### src/rtl/seq_addsub_if.sv
// Operand / result handshake bundle for seq_addsub.
// master drives operands and out_ready; slave returns result and flags.
interface seq_addsub_if #(
    parameter int WIDTH = 32
) ();
    logic             in_valid;
    logic             in_ready;
    logic             op_sub;
    logic [WIDTH-1:0] a;
    logic [WIDTH-1:0] b;
    logic             out_valid;
    logic             out_ready;
    logic [WIDTH-1:0] result;
    logic             cout;
    logic             ovf;
    logic             ne;
    logic             lt;

    modport master (
        output in_valid, op_sub, a, b, out_ready,
        input  in_ready, out_valid, result, cout, ovf, ne, lt
    );

    modport slave (
        input  in_valid, op_sub, a, b, out_ready,
        output in_ready, out_valid, result, cout, ovf, ne, lt
    );
endinterface

### src/rtl/seq_addsub.sv
// Sequential WIDTH-bit add/sub, one SLICE-bit lookahead slice per cycle.
// Ports: clock, reset_n (async low), bus (slave: operands in, result+flags out).
module seq_addsub #(
    parameter int WIDTH = 32,
    parameter int SLICE = 8
) (
    input  logic         clock,
    input  logic         reset_n,
    seq_addsub_if.slave  bus
);
    localparam int N  = WIDTH / SLICE;
    localparam int IW = (N > 1) ? $clog2(N) : 1;

    typedef enum logic [1:0] {IDLE, RUN, DONE} state_e;

    state_e           state_q;
    logic [WIDTH-1:0] a_q;
    logic [WIDTH-1:0] b_q;
    logic             carry_q;
    logic [IW-1:0]    idx_q;
    logic [WIDTH-1:0] result_q;
    logic             cout_q;
    logic             ovf_q;
    logic             ne_q;
    logic             lt_q;

    logic [SLICE-1:0] sa;
    logic [SLICE-1:0] sb;
    logic [SLICE-1:0] g;
    logic [SLICE-1:0] p;
    logic [SLICE:0]   c;
    logic [SLICE-1:0] s;
    logic [WIDTH-1:0] res_d;
    logic             last;
    logic             ovf_d;

    // One slice of generate/propagate carry lookahead.
    always_comb begin
        sa   = a_q[int'(idx_q)*SLICE +: SLICE];
        sb   = b_q[int'(idx_q)*SLICE +: SLICE];
        g    = sa & sb;
        p    = sa ^ sb;
        c    = '0;
        c[0] = carry_q;
        for (int i = 0; i < SLICE; i++) begin
            c[i+1] = g[i] | (p[i] & c[i]);
        end
        s     = p ^ c[SLICE-1:0];
        res_d = result_q;
        res_d[int'(idx_q)*SLICE +: SLICE] = s;
        last  = (idx_q == IW'(N - 1));
        // On the top slice, c[SLICE-1] is the carry into the MSB.
        ovf_d = c[SLICE] ^ c[SLICE-1];
    end

    always_ff @(posedge clock or negedge reset_n) begin
        if (!reset_n) begin
            state_q  <= IDLE;
            a_q      <= '0;
            b_q      <= '0;
            carry_q  <= 1'b0;
            idx_q    <= '0;
            result_q <= '0;
            cout_q   <= 1'b0;
            ovf_q    <= 1'b0;
            ne_q     <= 1'b0;
            lt_q     <= 1'b0;
        end else begin
            unique case (state_q)
                IDLE: begin
                    if (bus.in_valid) begin
                        a_q      <= bus.a;
                        // Subtract as A + ~B + 1.
                        b_q      <= bus.op_sub ? ~bus.b : bus.b;
                        carry_q  <= bus.op_sub;
                        idx_q    <= '0;
                        result_q <= '0;
                        state_q  <= RUN;
                    end
                end
                RUN: begin
                    result_q <= res_d;
                    carry_q  <= c[SLICE];
                    if (last) begin
                        cout_q  <= c[SLICE];
                        ovf_q   <= ovf_d;
                        ne_q    <= |res_d;
                        lt_q    <= res_d[WIDTH-1] ^ ovf_d;
                        state_q <= DONE;
                    end else begin
                        idx_q <= idx_q + IW'(1);
                    end
                end
                DONE: begin
                    if (bus.out_ready) begin
                        state_q <= IDLE;
                    end
                end
                default: state_q <= IDLE;
            endcase
        end
    end

    assign bus.in_ready  = (state_q == IDLE);
    assign bus.out_valid = (state_q == DONE);
    assign bus.result    = result_q;
    assign bus.cout      = cout_q;
    assign bus.ovf       = ovf_q;
    assign bus.ne        = ne_q;
    assign bus.lt        = lt_q;
endmodule

### src/flat_wrapper.sv
// flat-port wrapper written by rule: the top's interface ports become plain ports
module seq_addsub_flat 
#(
    parameter int WIDTH = 32,
    parameter int SLICE = 8
)
  (clock, reset_n, bus_in_valid, bus_op_sub, bus_a, bus_b, bus_out_ready, bus_in_ready, bus_out_valid, bus_result, bus_cout, bus_ovf, bus_ne, bus_lt);
  seq_addsub_if #(.WIDTH(WIDTH)) bus_i ();
  input  logic clock;
  input  logic reset_n;
  input wire logic [$bits(bus_i.in_valid)-1:0] bus_in_valid;
  input wire logic [$bits(bus_i.op_sub)-1:0] bus_op_sub;
  input wire logic [$bits(bus_i.a)-1:0] bus_a;
  input wire logic [$bits(bus_i.b)-1:0] bus_b;
  input wire logic [$bits(bus_i.out_ready)-1:0] bus_out_ready;
  output wire logic [$bits(bus_i.in_ready)-1:0] bus_in_ready;
  output wire logic [$bits(bus_i.out_valid)-1:0] bus_out_valid;
  output wire logic [$bits(bus_i.result)-1:0] bus_result;
  output wire logic [$bits(bus_i.cout)-1:0] bus_cout;
  output wire logic [$bits(bus_i.ovf)-1:0] bus_ovf;
  output wire logic [$bits(bus_i.ne)-1:0] bus_ne;
  output wire logic [$bits(bus_i.lt)-1:0] bus_lt;
  assign bus_i.in_valid = bus_in_valid;
  assign bus_i.op_sub = bus_op_sub;
  assign bus_i.a = bus_a;
  assign bus_i.b = bus_b;
  assign bus_i.out_ready = bus_out_ready;
  assign bus_in_ready = bus_i.in_ready;
  assign bus_out_valid = bus_i.out_valid;
  assign bus_result = bus_i.result;
  assign bus_cout = bus_i.cout;
  assign bus_ovf = bus_i.ovf;
  assign bus_ne = bus_i.ne;
  assign bus_lt = bus_i.lt;
  seq_addsub #(.WIDTH(WIDTH), .SLICE(SLICE)) u_core (.clock(clock), .reset_n(reset_n), .bus(bus_i));
endmodule
### config.mk
export PLATFORM = ihp-sg13g2
export DESIGN_NAME = seq_addsub_flat
export DESIGN_NICKNAME = d
export VERILOG_FILES = /design/src/rtl/seq_addsub_if.sv /design/src/rtl/seq_addsub.sv /design/src/flat_wrapper.sv
export SDC_FILE = /design/constraint.sdc
export NUM_CORES = 1
export LEC_CHECK = 0
export BUFFER_PORTS_ARGS = -buffer_cell sg13g2_buf_2
export CAP_MARGIN = 20
export CORE_ASPECT_RATIO = 1.75
export CORE_MARGIN = 22
export CORE_UTILIZATION = 34
export DETAILED_ROUTE_END_ITERATION = 10
export PLACE_DENSITY = 0.57
export SYNTH_ARGS = -nofsm -noshare
export SYNTH_HDL_FRONTEND = slang
export SYNTH_SLANG_ARGS = --single-unit
### constraint.sdc
create_clock -name clock -period 2.7 [get_ports clock]
set_clock_uncertainty 0.15 [all_clocks]
set_input_delay 0.27 -clock clock [delete_from_list [all_inputs] [get_ports clock]]
set_output_delay 0.27 -clock clock [all_outputs]
set_load 0.02 [all_outputs]
-- Word-level counts from Yosys, hierarchy flattened
Cells that the tools add are included.
- bitwise operators: 22
- reduce and logical (&&, ||, !) cells: 8
- add/sub/neg operators: 2
- equality and inequality tests: 7
- shifts and indexed selects: 4
- multiplexer cells: 13
- operator list (cell ; number):
    32-bit two-way mux ; 2
    32-bit case mux with 2 select lines ; 1
    32-bit by 6-bit indexed part select with 8-bit output ; 2
    5-bit negator with 33-bit output ; 1
    8-bit by 33-bit variable shift with 32-bit output (first input constant) ; 1
    8-bit by 33-bit indexed part select with 32-bit output ; 1
    32-bit bitwise mux ; 1
    32-bit inverter ; 1
    32-bit OR reduction ; 1
    8-bit XOR ; 2
    2-bit two-way mux ; 5
    1-bit bitwise AND ; 8
    8-bit bitwise AND ; 1
    1-bit OR ; 8
    2-bit inequality test (second input constant) ; 3
    2-bit case mux with 3 select lines ; 1
    2-bit AND reduction ; 3
    3-bit AND reduction ; 2
    2-bit equality test (second input constant) ; 2
    2-bit case mux with 2 select lines ; 1
    2-bit by 1-bit adder with 2-bit output (second input constant) ; 1
    2-bit by 1-bit equality test with 1-bit output (second input constant) ; 1
    2-bit logical NOT ; 1
    2-bit by 1-bit inequality test with 1-bit output (second input constant) ; 1
    other kinds (4) ; 5
- register bits: 105
- word-level logic and storage cells: 66
- output and inout bits: 38
- input port bits: 69

-- Logic depth before layout (Yosys ltp)
Gate-level depths: netlist of the first run.
- depth after elaboration: 20
- depth in mapped cells: 13
- depth with buffers taken out: 10

-- Worst setup path before layout of the first run
No wires, ideal clock.
- path kind: reg-to-reg
- start: register u_core.idx_q[0]
- end: register u_core.ne_q, in the netlist u_core.bus.ne
- library setup time: 0.126 ns
- slack: 0.698 ns
- required time: 2.424 ns
- clock period less this slack: 2.002 ns
- cell stages (with the launch flop): 12
- buffers on the path: 1
- data arrival time: 1.726 ns
- cell sequence: dfrbpq_1 buf_16 mux4_1 o21ai_1 a21oi_2 o21ai_1 a21oi_2 a21o_1 a21oi_1 xnor2_1 and4_1 a22oi_1
- cells in the longest elaborated chain, start to end: 20
- elaborated cells on any way between the ends: 26
- classes of those cells: add/sub: 1; eq/ne: 1; shift: 4; mux: 1; bitwise: 17; reduce/logical: 2
- RTL lines (element ; line ; RTL):
    start, declared ; seq_addsub.sv:20 ; logic [IW-1:0] idx_q;
    start signal, assigned ; seq_addsub.sv:91 ; idx_q <= idx_q + IW'(1);
    32-bit by 6-bit indexed part select with 8-bit output (on tied branches) ; seq_addsub.sv:39, seq_addsub.sv:40 ;
    8-bit XOR ; seq_addsub.sv:42 ; p = sa ^ sb;
    1-bit bitwise AND ; seq_addsub.sv:46 ; c[i+1] = g[i] | (p[i] & c[i]);
    1-bit OR ; seq_addsub.sv:46 ;
    1-bit bitwise AND ; seq_addsub.sv:46 ;
    1-bit OR ; seq_addsub.sv:46 ;
    1-bit bitwise AND ; seq_addsub.sv:46 ;
    1-bit OR ; seq_addsub.sv:46 ;
    [... 4 more ...] ; n/a ;
    1-bit bitwise AND ; seq_addsub.sv:46 ;
    1-bit OR ; seq_addsub.sv:46 ;
    1-bit bitwise AND ; seq_addsub.sv:46 ;
    1-bit OR ; seq_addsub.sv:46 ;
    8-bit XOR ; seq_addsub.sv:48 ; s = p ^ c[SLICE-1:0];
    8-bit by 33-bit indexed part select with 32-bit output ; seq_addsub.sv:50 ; res_d[int'(idx_q)*SLICE +: SLICE] = s;
    32-bit bitwise mux ; seq_addsub.sv:50 ;
    32-bit OR reduction ; seq_addsub.sv:87 ; ne_q <= |res_d;
    end signal, assigned ; seq_addsub.sv:87 ;
    end, declared ; seq_addsub.sv:24 ; logic ne_q;
Several ways; a longest one is shown, not always the timed one.
A chain may end at the register's enable or synchronous reset.

-- Worst setup path in the final report of the first run
Ends and elaborated chain as after synthesis.

==> results of run 1 <==
metal layers:
metal   share of wire (%)  wire (µm)
Metal2                 56      12200
Metal3                 41       8890
Metal4                3.8        822
Metal5                  0          0
path summary, 6_finish.rpt:
kind / from / end / slack, ns / cells after the start
min in group asynchronous: reset_n / u_core.b_q[28] / 0.19 / 2
max: u_core.idx_q[0] / u_core.bus.ne / 0.21 / 12
max reg2reg: u_core.idx_q[0] / u_core.bus.ne / 0.21 / 12
min: bus_a[1] / u_core.a_q[1] / 0.02 / 2
max in group asynchronous: reset_n / u_core.a_q[17] / 1.64 / 4
min reg2reg: u_core.bus.result[24] / u_core.bus.result[24] / 0.13 / 2
state kept, by name, indices dropped and copies added (netlist names):
name,count
u_core.idx_q,2
u_core.a_q,32
u_core.bus.ovf,1
u_core.bus.ne,1
u_core.bus.lt,1
u_core.bus.result,32
u_core.bus.cout,1
u_core.carry_q,1
u_core.state_q,2
u_core.b_q,32
repair_timing:
action | CTS | global route
setup endpoints to repair | 0 | 1
setup buffers | 0 | 3
hold buffers | 24 | 2
hold endpoints to repair | 24 | 2
cell usage after synthesis:
library cell and n:
nand2_1 46, mux2_1 40, nand3_1 4, buf_2 3, o21ai_1 43, nor4_2 1
and4_1 3, inv_1 9, xor2_1 5, xnor2_1 43, or3_1 1, a22oi_1 8
mux4_1 16, buf_16 2, and2_1 5, dfrbpq_1 105, nand4_1 1, nand2b_1 4
nand3b_1 2, or2_1 5, a21o_1 5, buf_8 5, buf_1 23, or2_2 1
nor3_1 7, a221oi_1 1, a21oi_1 46, a21oi_2 2, nor4_1 2, or3_2 2
nor2b_1 5, nor2_1 60
cell families (layout without fill, tap and decap cells):
kind of cell / after synthesis / count (layout)
muxes: 56 / 56
xor gates and xnor gates: 48 / 48
DFF: 105 / 105
buffers and inverters: 42 / 220
and+or+nand+nor: 149 / 149
AOI/OAI and AO/OA: 105 / 105
final cells by class:
| class | count | share of cell area [%] |
|---|---|---|
| multi-input combinational | 358 | 35.4 |
| inverter | 9 | 0.407 |
| clock buffer | 17 | 6.23 |
| timing repair buffer | 187 | 14.9 |
| clock inverter | 7 | 0.317 |
| sequential | 105 | 42.8 |
stage by stage:
stage / setup slack [ns] / utilization (%) / instances / instance area (µm²) / hold WS, ns
2_1_floorplan: 0.698 / - / 505 / 9850 / 0.131
3_3_place_gp: 0.236 / 37.7 / 630 / 10800 / 0.123
3_5_place_dp: 0.153 / 37.7 / 630 / 10800 / 0.126
4_1_cts: 0.135 / 41.9 / 678 / 12000 / 0.000846
5_1_grt: 0.0624 / 42.1 / 683 / 12000 / 0.000145
6_report: 0.210 / 42.1 / 683 / 12000 / 0.0161
==> metrics.csv, run 1 <==
metric;value;unit
detail_route.iter0.violations;171;
syn_to_final_growth;22.1;%
path_cells;buf_1, buf_1, buf_1, and2_1, nand2_1, a21oi_1, nand4_1, nor4_1, and4_1, and4_1, and4_1, a22oi_1;
period_minus_slack;2.49;ns
violations;max-fanout violations;
status;finished with violations;
synth_comb_area_leader;multiplexers;
std_cell_rows;59;
use_metal2;17.6;%
synth_xor_xnor_area_share;7.08;%
grt_use_metal4;0.358;%
fp.dieW;173;µm
core-area;28600;µm²
netlist.top_cell.by_area;dfrbpq_1;
synth.net_count;574;
ys_ff_latch;105;
fin_nets;747;
grt_max_degree;17;
hpwl;17200;µm
setup.worst_path.end_class;flip-flop;
track_usage;6.54;%
hold_path_class;input pin to flip-flop;
fmax;402;MHz
dr_total_vias;4355;
worstSetupPathType;flip-flop to flip-flop;
multi_input_area;4250;µm²
n_antenna_cell;0;
setup-tns-final;0;ns
clock-root-buffer;buf_8;
n_tap_cell;0;
max_cap_viol_count;0;
cts.sink_count;105;
first_global_vias;4514;
busiest_layer;Metal2;
synth-simple-area-share;12.4;%
first_pass_iters;4;
vias_per_cell;6.38;
grtUsagemetal3;9.13;%
pin_count;107;
synthMuxAreaShare;13.6;%
syn_avg_cell_area;19.5;µm²
synth_seq_area_share;52.2;%
final_common_cell;buf_2;
maxSlewHeadroom;84.5;%
htree_levels;4;
synth_top_area_share;52.2;%
path_buf_inv;3;
tightest_slew;0.388;ns
portBuffers;106;
cp_data_arrival_time;2.51;ns
syn_inst;505;
synth_cell_type_count;32;
maxSlewViolCount;0;
floorplan.initialDensity;34.5;%
critPathTopFamily;simple AND/OR/NAND/NOR gates;
synthesis.area;9850;µm²
setup_viol_count_final;0;
grt_pass1_wl;32800;µm
ant_nets;0;
startpoint_type;flip-flop;
synth_area_leaders;dfrbpq_1, mux2_1, xnor2_1, mux4_1, nor2_1;
cts_resized;0;
drc;0;
cts_buffers;17;
synth_compound_area_share;10.2;%
worst_ep_required_time;2.73;ns
die_y;269;µm
clock_latency;0.30;ns
period_share;92.2;%
grt-ovfl-total;0;
place_congestion;0.518;
rsz0062_at_grt;no;
routedWlPerCell;32.0;µm
yosys_warnings;1;
critPathMaxStageDelay;0.34;ns
tritoncts;done;
cts_buffer_depth;2;
hold_violations;0;
path_clk_slew;0.03;ns
critical-path-slowest-cell;dfrbpq_1;
fillers;1760;
seq_area;5140;µm²
cp_max_fo;8;
wl;21900;µm
final_cell_mix;buf_2, dfrbpq_1, nor2_1, buf_1;
die_area;46500;µm²
drive_above_1_share;19.5;%
antenna_found_initial;0;
drv_fanout;1;
Power of run 1 is left out: the tool's default activity adds up to more than one toggle a clock period on the data nets, which glitch-free logic cannot reach.
==> inputs of run 2 (changes only) <==
Settings changed: CORE_UTILIZATION 34 to 47, PLACE_DENSITY 0.57 to 0.73.
==> metrics.csv, run 2 (synthesized netlist as in run 1, its figures left out) <==
metric;value;unit;change
status;finished with violations;;
violations;max-fanout violations;;
final_common_cell;buf_2;;
fmax;405;MHz;+0.77%
period_minus_slack;2.47;ns;-0.0191 ns
syn_to_final_growth;21.2;%;
final_cell_mix;buf_2, dfrbpq_1, nor2_1, buf_1;;
wirelength_metal2;11100;µm;-8.5%
grt_pass1_wl;31200;µm;-5.0%
cp_max_fo;8;;unchanged
r2r_end;u_core.bus.ne;;
ant_nets;0;;unchanged
drc;0;;unchanged
n_tap_cell;0;;unchanged
htree_levels;4;;unchanged
place_area;10800;µm²;about the same
layout_setup_ws;0.229;ns;+0.0191 ns
dr_total_vias;4369;;+0.32%
rsz0062_at_grt;no;;
detail_route.iter0.violations;250;;+46%
vias_per_cell;6.45;;+1.2%
setup_viol_count_final;0;;unchanged
tightest_slew;0.383;ns;-0.00492 ns
routedWlPerCell;30.8;µm;-3.8%
grtUsagemetal3;11.3;%;+2.2 points
worst_ep_required_time;2.72;ns;about the same
track_usage;7.85;%;+1.3 points
max_cap_viol_count;0;;unchanged
drive_above_1_share;19.2;%;-0.27 points
busiest_layer;Metal2;;
n_antenna_cell;0;;unchanged
endpoint;u_core.bus.ne;;
hpwl;16300;µm;-5.4%
clock-root-buffer;buf_8;;
grt_use_metal4;0.591;%;+0.23 points
worstSetupPathType;flip-flop to flip-flop;;
fp.dieW;153;µm;-11%
maxSlewHeadroom;84.7;%;+0.20 points
std_cell_rows;50;;-15%
timing.critical_path.from;u_core.idx_q[0];;
place_inst;631;;+0.16%
antenna_found_initial;0;;unchanged
wl;20900;µm;-4.6%
design_area;11900;µm²;-0.78%
period_share;91.5;%;-0.71 points
setup.worst_path.end_class;flip-flop;;
path_cells;buf_2, mux4_1, and2_1, o21ai_1, a21oi_2, a21o_1, a21oi_1, xnor2_1, and4_1, a22oi_1;;
die_y;235;µm;-13%
use_metal2;20.8;%;+3.2 points
path_clk_slew;0.03;ns;about the same
wl_metal3;8650;µm;-2.7%
tritoncts;done;;
metal4WireLength;1070;µm;+30%
die_area;36100;µm²;-22%
place_congestion;0.553;;+6.7%
pin_count;107;;unchanged
grt_max_degree;17;;unchanged
setup-tns-final;0;ns;unchanged
stdcell_count;677;;-0.88%
cts_buffers;17;;unchanged
cp_data_arrival_time;2.49;ns;-0.02 ns
core-area;20600;µm²;-28%
hold_path_class;input pin to flip-flop;;
place_ws;0.109;ns;-0.0436 ns
cts.sink_count;105;;unchanged
startpoint_type;flip-flop;;
floorplan.initialDensity;47.8;%;+13 points
first_global_vias;4468;;-1.0%
fin_nets;741;;-0.80%
grt-ovfl-total;0;;unchanged
critical-path-slowest-cell;dfrbpq_1;;
fillers;1068;;-39%
maxSlewViolCount;0;;unchanged
rr_worst_depth;10;;-2
clock_latency;0.30;ns;about the same
r2r_start;u_core.idx_q[0];;
first_pass_iters;5;;+1
critPathMaxStageDelay;0.34;ns;about the same
drv_fanout;1;;unchanged
hold_violations;0;;unchanged
cts_buffer_depth;2;;unchanged
cts_resized;0;;unchanged
rrSetupSlack;0.23;ns;+0.02 ns
portBuffers;106;;unchanged
[run 2: cell count changes in the layout (fill, tap and decap cells not counted), sizes merged]
cell,before,now
buf,178,177
dlygate4sd3,26,21
[run 2: cell type report]
class	count	area, µm²	share of cell area [%]
clock buffer	17	749	6.28
clock inverter	7	38.1	0.319
inverter	9	49.0	0.411
multi-input combinational	358	4250	35.6
sequential	105	5140	43.1
timing repair buffer	181	1700	14.2
[run 2: worst min path at each step]
stage | cells after the start | slack (ns) | to | from
floorplan | 2 | 0.13 | u_core.b_q[10] | u_core.b_q[10]
global placement | 2 | 0.13 | u_core.bus.result[24] | u_core.bus.result[24]
detailed placement | 2 | 0.13 | u_core.bus.result[29] | u_core.bus.result[29]
CTS | 2 | 0.00005 | u_core.a_q[19] | bus_a[19]
global route | 2 | 0.002 | u_core.a_q[19] | bus_a[19]
finish | 2 | 0.01 | u_core.a_q[19] | bus_a[19]
[run 2: metal layers]
layer	part of all wire (%)	up-vias
Metal5	0.10	-
Metal4	5.1	9
Metal3	41	147
Metal2	53	2027
Metal1	-	2186
[run 2: metrics by stage]
| step | hold slack [ns] | util [%] |
|---|---|---|
| 6_report | 0.0129 | 57.9 |
| 5_1_grt | 0.00243 | 57.9 |
| 4_1_cts | 0.0000490 | 57.3 |
| 3_5_place_dp | 0.131 | 52.4 |
| 3_3_place_gp | 0.126 | 52.4 |
| 2_1_floorplan | 0.131 | - |
[run 2: critical path, delay by kind of cell (launching register included)]
| kind | cells | cell delay (ns) |
|---|---|---|
| buffers and inverters | 1 | 0.27 |
| and+or+nand+nor | 2 | 0.33 |
| xor gates and xnor gates | 1 | 0.26 |
| muxes | 1 | 0.33 |
| AOI/OAI and AO/OA | 5 | 0.66 |
| DFF | 1 | 0.34 |
[run 2: repair_timing]
action,CTS,global route
setup endpoints to repair,0,1
endpoints found under the hold margin,14,7
hold buffers,14,7
setup buffers,0,1
Power of run 2 is left out for the same reason.
==> inputs of run 3 (changes only) <==
Clock period 2.7 ns to 2.83 ns, I/O delays scaled along.
==> metrics.csv, run 3 (synthesized netlist as in run 1, its figures left out) <==
metric;value;unit;change
final_cell_mix;buf_2, dfrbpq_1, nor2_1, buf_1;;
critPathMaxStageDelay;0.37;ns;+0.03 ns
grt_max_degree;17;;unchanged
min_path_cells;2;;unchanged
track_usage;7.94;%;+0.089 points
path_clk_slew;0.03;ns;about the same
grt_pass1_wl;31600;µm;+1.2%
status;finished with violations;;
hold-path-endpoint;u_core.a_q[0];;
first_global_vias;4507;;+0.87%
place_congestion;0.551;;-0.38%
rr_worst_depth;10;;unchanged
vias_per_cell;6.50;;+0.72%
period_share;95.1;%;+3.6 points
hold_path_class;input pin to flip-flop;;
htree_levels;4;;unchanged
startpoint_type;flip-flop;;
die_y;235;µm;unchanged
setup-tns-final;0;ns;unchanged
timing.critical_path.from;u_core.idx_q[0];;
pin_count;107;;unchanged
ant_nets;0;;unchanged
min_from;bus_a[0];;
cp_data_arrival_time;2.72;ns;+0.23 ns
r2r_start;u_core.idx_q[0];;
maxSlewHeadroom;79.8;%;-4.9 points
clock-root-buffer;buf_8;;
path_buf_inv;2;;+1
wl;20800;µm;-0.39%
drive_above_1_share;19.9;%;+0.65 points
syn_to_final_growth;20.1;%;
fp.dieW;153;µm;unchanged
hold_violations;0;;unchanged
cts.sink_count;105;;unchanged
drc;0;;unchanged
period_minus_slack;2.69;ns;+0.220 ns
clock_latency;0.30;ns;about the same
portBuffers;106;;unchanged
setup.worst_path.end_class;flip-flop;;
fin_nets;734;;-0.94%
cts_hold_buf;9;;-5
metal4WireLength;1000;µm;-6.0%
setup_viol_count_final;0;;unchanged
violations;max-fanout violations;;
core-area;20600;µm²;unchanged
n_antenna_cell;0;;unchanged
critical-path-slowest-cell;xnor2_1;;
r2r_end;u_core.bus.ne;;
routedWlPerCell;31.0;µm;+0.65%
dr_total_vias;4355;;-0.32%
cts_resized;0;;unchanged
critPathTopFamily;simple AND/OR/NAND/NOR gates;;
cts_buffer_depth;2;;unchanged
wl_metal3;8540;µm;-1.3%
drv_fanout;1;;unchanged
rsz0062_at_grt;no;;
worst_ep_required_time;2.85;ns;+0.13 ns
detail_route.iter0.violations;289;;+16%
cts_buffers;17;;unchanged
maxSlewViolCount;0;;unchanged
n_tap_cell;0;;unchanged
hpwl;16700;µm;+2.4%
wirelength_metal2;11200;µm;+1.0%
worstSetupPathType;flip-flop to flip-flop;;
die_area;36100;µm²;unchanged
final_common_cell;buf_2;;
fmax;372;MHz;-8.2%
first_pass_iters;4;;-1
antenna_found_initial;0;;unchanged
tritoncts;done;;
post-cts-setup-buffers;0;;unchanged
path_cells;buf_2, buf_1, mux4_1, nand3_1, a221oi_1, nor3_1, nor4_2, xnor2_1, and4_1, a22oi_1;;
max_cap_viol_count;0;;unchanged
rrSetupSlack;0.14;ns;-0.09 ns
grt-ovfl-total;0;;unchanged
cp_max_fo;7;;-1
std_cell_rows;50;;unchanged
floorplan.initialDensity;47.8;%;unchanged
tightest_slew;0.505;ns;+0.122 ns
-- run 3: cell types whose count changed in the layout (fill, tap and decap cells not counted) --
cell           before  now
dlygate4sd3_1      21   13
buf_8               1    2
buf_2             107  109
buf_1              53   51
-- run 3: layout make-up --
class | instances | area [µm²]
Fill cell | 1088 | 8770
Sequential cell | 105 | 5140
Multi-Input combinational cell | 358 | 4250
Timing Repair Buffer | 174 | 1590
Clock buffer | 17 | 749
Inverter | 9 | 49.0
Clock inverter | 7 | 38.1
-- run 3: how the worst max path moves through the flow --
stage / endpoint / slack (ns) / cells after the start
after detailed placement: u_core.bus.ne / 0.23 / 10
after floorplan: u_core.bus.ne / 0.83 / 11
after global routing: u_core.bus.ne / 0.05 / 10
after CTS: u_core.bus.ne / 0.19 / 10
final: u_core.bus.ne / 0.14 / 10
after global placement: u_core.bus.ne / 0.35 / 10
-- run 3: metal layers --
layer / track usage [%] / share of wire (%)
Metal2: 21.5 / 54
Metal5: 0 / 0
Metal4: 0.257 / 4.8
Metal3: 11.3 / 41
-- run 3: worst reg2reg max path: stages, from the launching register on --
cell and delay, ns:
dfrbpq_1 0.31, buf_2 0.25, buf_1 0.23, mux4_1 0.28, nand3_1 0.15, a221oi_1 0.17, nor3_1 0.08, nor4_2 0.30
xnor2_1 0.37, and4_1 0.22, a22oi_1 0.05
-- run 3: stage by stage --
stage	instance area [µm²]	instances	hold slack [ns]	util, %	setup slack, ns
floorplan	9850	505	0.131	-	0.828
global placement	10800	633	0.125	52.6	0.350
detailed placement	10800	633	0.133	52.6	0.228
CTS	11800	666	0.00199	57.1	0.193
global route	11800	670	0.00737	57.4	0.0452
finish	11800	670	0.0264	57.4	0.139
Power of run 3 is left out for the same reason.
